## src/rtl/mux_arbiter_pkg.sv

```systemverilog
// Shared definitions for the two-requester mux arbiter.
//   state_t          : FSM encoding (IDLE=0, G0=1, G1=2)
//   MAX_HOLD_DEFAULT : default limit on consecutive grant cycles while the
//                      other requester is waiting
package mux_arbiter_pkg;

  typedef enum logic [1:0] {
    IDLE = 2'd0,
    G0   = 2'd1,
    G1   = 2'd2
  } state_t;

  localparam int MAX_HOLD_DEFAULT = 4;

endpackage

```

## src/rtl/And.sv

```systemverilog
// Single-bit AND gate.
//   a, b : inputs
//   out  : a & b
module And (
  input  logic a,
  input  logic b,
  output logic out
);

  assign out = a & b;

endmodule

```

## src/rtl/Mux.sv

```systemverilog
// Single-bit 2:1 mux gate.
//   a, b : data inputs
//   sel  : 0 selects a, 1 selects b
//   out  : selected data
module Mux (
  input  logic a,
  input  logic b,
  input  logic sel,
  output logic out
);

  assign out = sel ? b : a;

endmodule

```

## src/rtl/mux_arbiter.sv

```systemverilog
// Two-requester arbiter steering a shared 1-bit data path.
//   clk, rst   : rising-edge clock, asynchronous active-high reset
//   req0, req1 : level requests
//   a, b       : requester data
//   gnt0, gnt1 : grants, decoded from the state register
//   sel        : mux select (1 while G1 owns the path)
//   out        : selected data, forced to 0 when nobody is granted
//   busy       : gnt0 | gnt1
//
// Handshake: a requester holds req high for as long as it wants the path;
// the grant follows one edge after req is sampled and is withdrawn one edge
// after req drops. When both request, the owner keeps the path for at most
// MAX_HOLD consecutive cycles before handing over directly to the other.
module mux_arbiter
  import mux_arbiter_pkg::*;
#(
  parameter int MAX_HOLD = MAX_HOLD_DEFAULT
) (
  input  logic clk,
  input  logic rst,
  input  logic req0,
  input  logic req1,
  input  logic a,
  input  logic b,
  output logic gnt0,
  output logic gnt1,
  output logic sel,
  output logic out,
  output logic busy
);

  localparam int HW = $clog2(MAX_HOLD) + 1;
  localparam logic [HW-1:0] HOLD_LAST = HW'(MAX_HOLD - 1);

  state_t          state;
  state_t          state_next;
  logic [HW-1:0]   hold_cnt;
  logic [HW-1:0]   hold_next;
  logic            last_grant;
  logic            mux_out;

  // State register, hold counter and tie-break memory.
  always_ff @(posedge clk or posedge rst) begin
    if (rst) begin
      state      <= IDLE;
      hold_cnt   <= '0;
      last_grant <= 1'b1;  // requester 0 wins the first tie
    end else begin
      state    <= state_next;
      hold_cnt <= hold_next;
      if (state_next != state && state_next == G0) begin
        last_grant <= 1'b0;
      end else if (state_next != state && state_next == G1) begin
        last_grant <= 1'b1;
      end
    end
  end

  // Next-state logic. The hold limit only matters when the other side is
  // requesting, so a lone owner is never preempted.
  always_comb begin
    state_next = state;
    case (state)
      IDLE: begin
        if (req0 && req1) begin
          state_next = last_grant ? G0 : G1;
        end else if (req0) begin
          state_next = G0;
        end else if (req1) begin
          state_next = G1;
        end
      end
      G0: begin
        if (req0 && (!req1 || hold_cnt < HOLD_LAST)) begin
          state_next = G0;
        end else if (req1) begin
          state_next = G1;
        end else begin
          state_next = IDLE;
        end
      end
      G1: begin
        if (req1 && (!req0 || hold_cnt < HOLD_LAST)) begin
          state_next = G1;
        end else if (req0) begin
          state_next = G0;
        end else begin
          state_next = IDLE;
        end
      end
      default: state_next = IDLE;
    endcase
  end

  // Counter restarts on every state change and saturates at MAX_HOLD-1.
  always_comb begin
    hold_next = hold_cnt;
    if (state_next != state) begin
      hold_next = '0;
    end else if (busy && hold_cnt < HOLD_LAST) begin
      hold_next = hold_cnt + HW'(1);
    end
  end

  assign gnt0 = (state == G0);
  assign gnt1 = (state == G1);
  assign sel  = (state == G1);
  assign busy = gnt0 | gnt1;

  Mux u_mux (
    .a   (a),
    .b   (b),
    .sel (sel),
    .out (mux_out)
  );

  // Gate the data path so nothing leaks out while idle.
  And u_and (
    .a   (mux_out),
    .b   (busy),
    .out (out)
  );

endmodule

```

## config.mk

```make
export PLATFORM = ihp-sg13g2
export DESIGN_NAME = mux_arbiter
export DESIGN_NICKNAME = d
export VERILOG_FILES = /design/src/rtl/mux_arbiter_pkg.sv /design/src/rtl/And.sv /design/src/rtl/Mux.sv /design/src/rtl/mux_arbiter.sv
export SDC_FILE = /design/constraint.sdc
export NUM_CORES = 1
export LEC_CHECK = 0
export BUFFER_PORTS_ARGS = -buffer_cell sg13g2_buf_1
export CAP_MARGIN = 20
export CORE_AREA = 18 18 81 84
export DETAILED_ROUTE_END_ITERATION = 7
export DIE_AREA = 0 0 99 102
export SLEW_MARGIN = 20
export SYNTH_ARGS = -nofsm -noshare
export SYNTH_HDL_FRONTEND = slang
export SYNTH_SLANG_ARGS = --single-unit
export TNS_END_PERCENT = 100
```

## constraint.sdc

```tcl
create_clock -name clk -period 1.7 [get_ports clk]
set_input_delay 0 -clock clk [delete_from_list [all_inputs] [get_ports clk]]
set_output_delay 0 -clock clk [all_outputs]
set_load 0.05 [all_outputs]
```

==> impl_metrics.csv, run 1 <==
group,metric,value,unit
worst_setup_path,worstPathRequired,1720,ps
cts,root_buffer,"buf_2",
yosys,synthCells,60,
global_routing,metal3_usage,3.46,%
sta,max_freq,1120,MHz
finish,area_growth,0.621,%
cts,cts_buffer_depth,2,
cts,clk_latency,140,ps
floorplan,io_pins,11,
yosys,yosys-top-cells-area,"dfrbpq_1 34%, buf_8 8.1%, nand3_1 6.2%",
routing,metal4WireLength,19,um
yosys,synth_seq_cells,6,
power,total_power,0.000447,W
floorplan,core.rowCount,17,
cts,cts_tree,"done",
cts,postCtsHoldBufs,0,
placement,port_buffers,10,
sta,fin_crit_sh,52.5,%
global_routing,globalRoute.busiestLayer,"Metal2",
worst_setup_path,worst_setup_path_start_kind,"register",
yosys,ys_warn_count,1,
yosys,syn_area,876,sq um
yosys,synth_top_area_share,33.5,%
placement,place_inst,69,
worst_setup_path,worst_setup_path_end_kind,"register",
routing,metal2Wirelength,662,um
floorplan,die_y,102,um
placement,gp_routability_congestion,0.455,
placement,hpwlAfterDp,1160,um
power,power_density,507,mW/mm^2
power,vdd_drop_max,1180,uV
worst_setup_path,critical_path_class,"register to register",
sta,drv_fanout,0,
cts,cts_buffers,3,
finish,fin_cells,72,
floorplan,initial_utilization,21.9,%
floorplan,die_w,99,um
floorplan,nWellTaps,0,
worst_setup_path,worstPathMaxFanout,8,
cts,post_cts_resize_count,0,
routing,drt-pass1-iter-count,4,
worst_setup_path,worst_r2r_endpoint,"hold_cnt[0]",
sta,tightest_slew,221,ps
floorplan,die-area,0.0101,sq mm
cts,cts_setup_buffers,0,
yosys,yosys.area.top_type,"dfrbpq_1",
routing,viasPerCell,5.89,
routing,drc_errors,0,
worst_setup_path,worst_ep_arrival_time,920,ps
routing,postRouteAntennaNets,0,
worst_setup_path,critPathLaunch,"state[1]",
power,p_leak,196,nW
global_routing,grt_pass1_vias,417,
global_routing,antenna_found_initial,0,
routing,wl_metal3,678,um
yosys,syn_avg_cell_area,14.6,sq um
finish,fin_util,22.0,%
sta,finalCriticalPeriod,893,ps
sta,slew_viol_final,0,
yosys,synth_cell_type_count,26,
global_routing,use_metal4,0,%
finish,layout-drive-gt1-share,6.94,%
run_status,outcome,"completed",
worst_hold_path,holdCritStartpoint,"req1",
cts,htreeDepth,1,
routing,vias,424,
finish,finalNetCount,80,
routing,wire_per_inst,18.9,um
yosys,mappedNetlistNets,66,
worst_hold_path,hp-class,"primary input to register",
routing,first_iter_violations,32,
finish,diodes,0,
cts,cts.clk_slew.worst_paths,40,ps
floorplan,core_region_area,0.00401,sq mm
global_routing,grt_pass1_wl,2330,um
sta,fin_skew,2.41,ps
global_routing,grt_util_metal2,5.03,%
worst_setup_path,regToRegSetupSlack,810,ps
worst_setup_path,reg2reg_from,"state[1]",
flow_run,cap_violations,0,
sta,rsz0062_at_grt,"no",
sta,relSlewSlack,91.2,%
global_routing,grtUsageTotal,2.09,%
sta,finalHoldViolCount,0,
sta,fin_tns_setup,0,ps
global_routing,grt_max_degree,9,
worst_setup_path,setup.worst_path.end,"hold_cnt[0]",
routing,drt-total-wl,1360,um
sta,setup_violations,0,
global_routing,grt_overflow_total,0,
worst_setup_path,r2r.worst_path.cells,5,
cts,numClockSinks,6,
yosys,seq_area_frac_synth,33.5,%
Yosys cell counts:
master and number:
and2_1 1, nor2_1 6, xor2_1 1, nor4_1 1
or2_1 1, a22oi_1 1, and4_1 1, o21ai_1 4
nand2b_1 1, a21oi_1 4, nand3_1 6, nand3b_1 2
nor2b_2 1, inv_1 5, nor3_1 4, a21o_1 1
and3_1 1, a221oi_1 1, buf_16 1, dfrbpq_1 6
buf_1 1, nand4_1 1, nor3_2 1, buf_8 3
nor2b_1 3, nand2_1 2
cells in the final DEF (no fill, tap or decap), drive strengths merged:
master / synthesis / layout
nor4: 1 / 1
a22oi: 1 / 1
and2: 1 / 1
nor2b: 4 / 4
a21o: 1 / 1
and4: 1 / 1
nand2: 2 / 2
nand4: 1 / 1
nand3: 6 / 6
inv: 5 / 5
and3: 1 / 1
nor2: 6 / 6
nor3: 5 / 5
xor2: 1 / 1
buf: 5 / 17
o21ai: 4 / 4
or2: 1 / 1
nand3b: 2 / 2
nand2b: 1 / 1
a21oi: 4 / 4
dfrbpq: 6 / 6
a221oi: 1 / 1
metrics by stage:
step / worst slack (ps) / hold slack (ps) / instance area, sq um
final: 807 / 50.6 / 882
after global routing: 744 / 73.8 / 882
after CTS: 797 / 51.6 / 882
after detailed placement: 828 / 199 / 855
after global placement: 849 / 194 / 855
after floorplan: 470 / 164 / 876
how the worst min path moves through the flow:
| stage | to | slack, ps | depth (start not counted) |
|---|---|---|---|
| detailed placement | state[1] | 200 | 3 |
| global route | state[1] | 70 | 3 |
| finish | state[1] | 50 | 3 |
| CTS | state[1] | 50 | 3 |
| global placement | state[1] | 190 | 3 |
| floorplan | state[1] | 160 | 3 |
worst max-delay path, stage by stage, from the launching register on:
cell and delay (ps):
dfrbpq_1 220, buf_1 180, nand3b_1 170, nor2_1 90, a221oi_1 80, inv_1 40
area by class of cell:
| cell class | instances | area, sq um |
|---|---|---|
| clock buffers | 3 | 27.2 |
| multi-input cells | 44 | 432 |
| repair buffers | 14 | 102 |
| flip-flops and latches | 6 | 294 |
| fillers | 296 | 3130 |
| inverters | 5 | 27.2 |
state kept, by name (all words and copies together) (netlist names):
signal,count
hold_cnt,3
last_grant,1
state,2
cell families (layout without fill, tap and decap cells):
| kind of cell | Yosys count | in the layout | synth area share, % |
|---|---|---|---|
| AOI/OAI and AO/OA | 11 | 11 | 12.6 |
| DFF | 6 | 6 | 33.5 |
| buffers and inverters | 10 | 22 | 17.2 |
| and+or+nand+nor | 32 | 32 | 35.0 |
| xor gates and xnor gates | 1 | 1 | 1.66 |
layer usage:
metal	share of wire, %	vias to the layer above
Metal5	0	-
Metal1	-	235
Metal2	49	184
Metal4	1.4	0
Metal3	50	5
power by group:
part           total [W]  switching, W  internal, W
Clock          0.0000622     0.0000275    0.0000345
Combinational   0.000140     0.0000898    0.0000501
Sequential      0.000245     0.0000208     0.000224
Total           0.000447      0.000138     0.000309
No activity file was read; power rests on OpenSTA's default activity.
==> run 2: changes to the inputs <==
Clock period 1.7 ns to 0.9 ns, I/O delays scaled along.
==> run 2 against run 1 <==
Effect of this change: critical path depth shrank 1; sequential share of layout area shrank 0.60 points; clock-buffer cell count grew 1; largest cell class unchanged.
==> impl_metrics.csv, run 2 (synthesis results as in run 1) <==
group,metric,value,unit
floorplan,io_pins,11,
global_routing,grtUsageTotal,2.33,%
cts,cts_buffer_depth,2,
floorplan,core.rowCount,17,
cts,htreeDepth,1,
power,vdd_drop_max,759,uV
routing,drc_errors,0,
sta,setup_violations,0,
finish,postLayoutCellArea,909,sq um
placement,place_inst,69,
global_routing,grt_overflow_total,0,
global_routing,antenna_found_initial,0,
sta,finalHoldViolCount,0,
routing,postRouteAntennaNets,0,
worst_hold_path,hp-class,"primary input to register",
power,total_power,0.000891,W
sta,relSlewSlack,91.1,%
routing,wire_per_inst,20.8,um
power,p_int,0.000612,W
finish,area_growth,3.73,%
global_routing,grt_max_degree,9,
power,p_comb_share,30.9,%
cts,cts_setup_buffers,0,
power,pwr-share-clk,15.4,%
finish,largest_reg_flops,3,
sta,slew_viol_final,0,
routing,metal4WireLength,38,um
run_status,outcome,"completed",
sta,holdWs,148,ps
finish,registers.top_by_ff_count,"hold_cnt",
floorplan,die_y,102,um
finish,diodes,0,
finish,layout-drive-gt1-share,17.8,%
worst_setup_path,worstPathRequired,930,ps
routing,drt-pass1-iter-count,4,
global_routing,grt_pass1_vias,424,
floorplan,die-area,0.0101,sq mm
worst_setup_path,worst_setup_path_start_kind,"register",
sta,tightest_slew,224,ps
worst_setup_path,worst_setup_path_end_kind,"register",
sta,rsz0062_at_grt,"no",
placement,hpwlAfterDp,1250,um
cts,cts.clk_slew.worst_paths,40,ps
placement,gp_routability_congestion,0.452,
power,p_leak,195,nW
flow_run,cap_violations,0,
cts,cts_buffers,3,
worst_setup_path,critical_path_class,"register to register",
power,p_sw,0.000278,W
worst_setup_path,worstPathMaxFanout,7,
cts,cts_tree,"done",
placement,port_buffers,10,
routing,viasPerCell,6.01,
finish,finalNetCount,80,
power,sw_frac_of_total,31.2,%
sta,fin_ws,96.8,ps
cts,clk_latency,140,ps
sta,fin_crit_sh,89.2,%
worst_setup_path,path_cells,"a21o_1 -> a21oi_1 -> nor3_1 -> nor2_1",
worst_setup_path,worst_ep_arrival_time,830,ps
routing,wl_metal3,726,um
routing,metal2Wirelength,750,um
floorplan,die_w,99,um
worst_setup_path,slowest_delay,250,ps
routing,first_iter_violations,21,
finish,fin_cells,73,
cts,numClockSinks,6,
finish,final_cell_mix,"12 x buf_1, 6 x nor2_1, 6 x nand3_1, 6 x buf_2, 5 x inv_1",
sta,drv_fanout,0,
floorplan,initial_utilization,21.9,%
placement,place_area,871,sq um
sta,max_freq,1250,MHz
placement,dp_slack,115,ps
global_routing,grt_pass1_wl,2640,um
routing,vias,439,
cts,root_buffer,"buf_2",
floorplan,nWellTaps,0,
floorplan,core_region_area,0.00401,sq mm
finish,reg_top3,"hold_cnt (3), state (2), last_grant (1)",
sta,finalCriticalPeriod,803,ps
routing,drt-total-wl,1520,um
sta,fin_skew,0.487,ps
worst_setup_path,slowest_stage,"dfrbpq_1",
power,sequentialPowerShare,53.7,%
power,power_density,980,mW/mm^2
finish,final_common_cell,"buf_1",
-- run 2: path summary, 6_finish.rpt --
kind	startpoint	slack (ps)	depth (start not counted)	to
hold / removal	req1	150	4	hold_cnt[0]
max in group asynchronous	rst	700	2	last_grant
setup reg to reg	hold_cnt[0]	100	4	hold_cnt[1]
setup / recovery	hold_cnt[0]	100	4	hold_cnt[1]
min in group asynchronous	rst	180	2	state[0]
hold reg to reg	hold_cnt[1]	320	2	hold_cnt[1]
-- run 2: final cells by class --
class                      instances  area, sq um
fill                             293         3100
inverter                           5         27.2
sequential                         6          298
clock buffer                       4         34.5
timing repair buffer              14          107
multi-input combinational         44          443
-- run 2: power by group through the flow --
stage          clock network [W]  logic, W  registers, W
6_report                0.000137  0.000275      0.000478
5_1_grt                 0.000152  0.000302      0.000486
4_1_cts                 0.000140  0.000271      0.000479
3_5_place_dp                   0  0.000271      0.000483
3_3_place_gp                   0  0.000268      0.000480
2_1_floorplan                  0  0.000281      0.000461
-- run 2: stage by stage --
stage / utilization (%) / TNS, ps
floorplan: - / -52.7
global placement: 21.7 / 0
detailed placement: 21.7 / 0
CTS: 22.6 / 0
global route: 22.7 / 0
finish: 22.7 / 0
-- run 2: worst max-delay path: cells and delay by family (launching register included) --
kind / cells / cell delay, ps
AO/OA/AOI/OAI: 2 / 270
flip-flops: 1 / 250
AND/OR/NAND/NOR: 2 / 170
-- run 2: layer usage --
metal | share of wire (%) | track usage [%]
Metal2 | 50 | 6.06
Metal3 | 48 | 3.49
Metal4 | 2.5 | 0
Metal5 | 0 | 0
-- run 2: repair_timing --
action	in CTS	in global routing
setup endpoints to repair	0	2
gates resized for setup	0	2
hold buffers	0	0
endpoints found under the hold margin	0	0
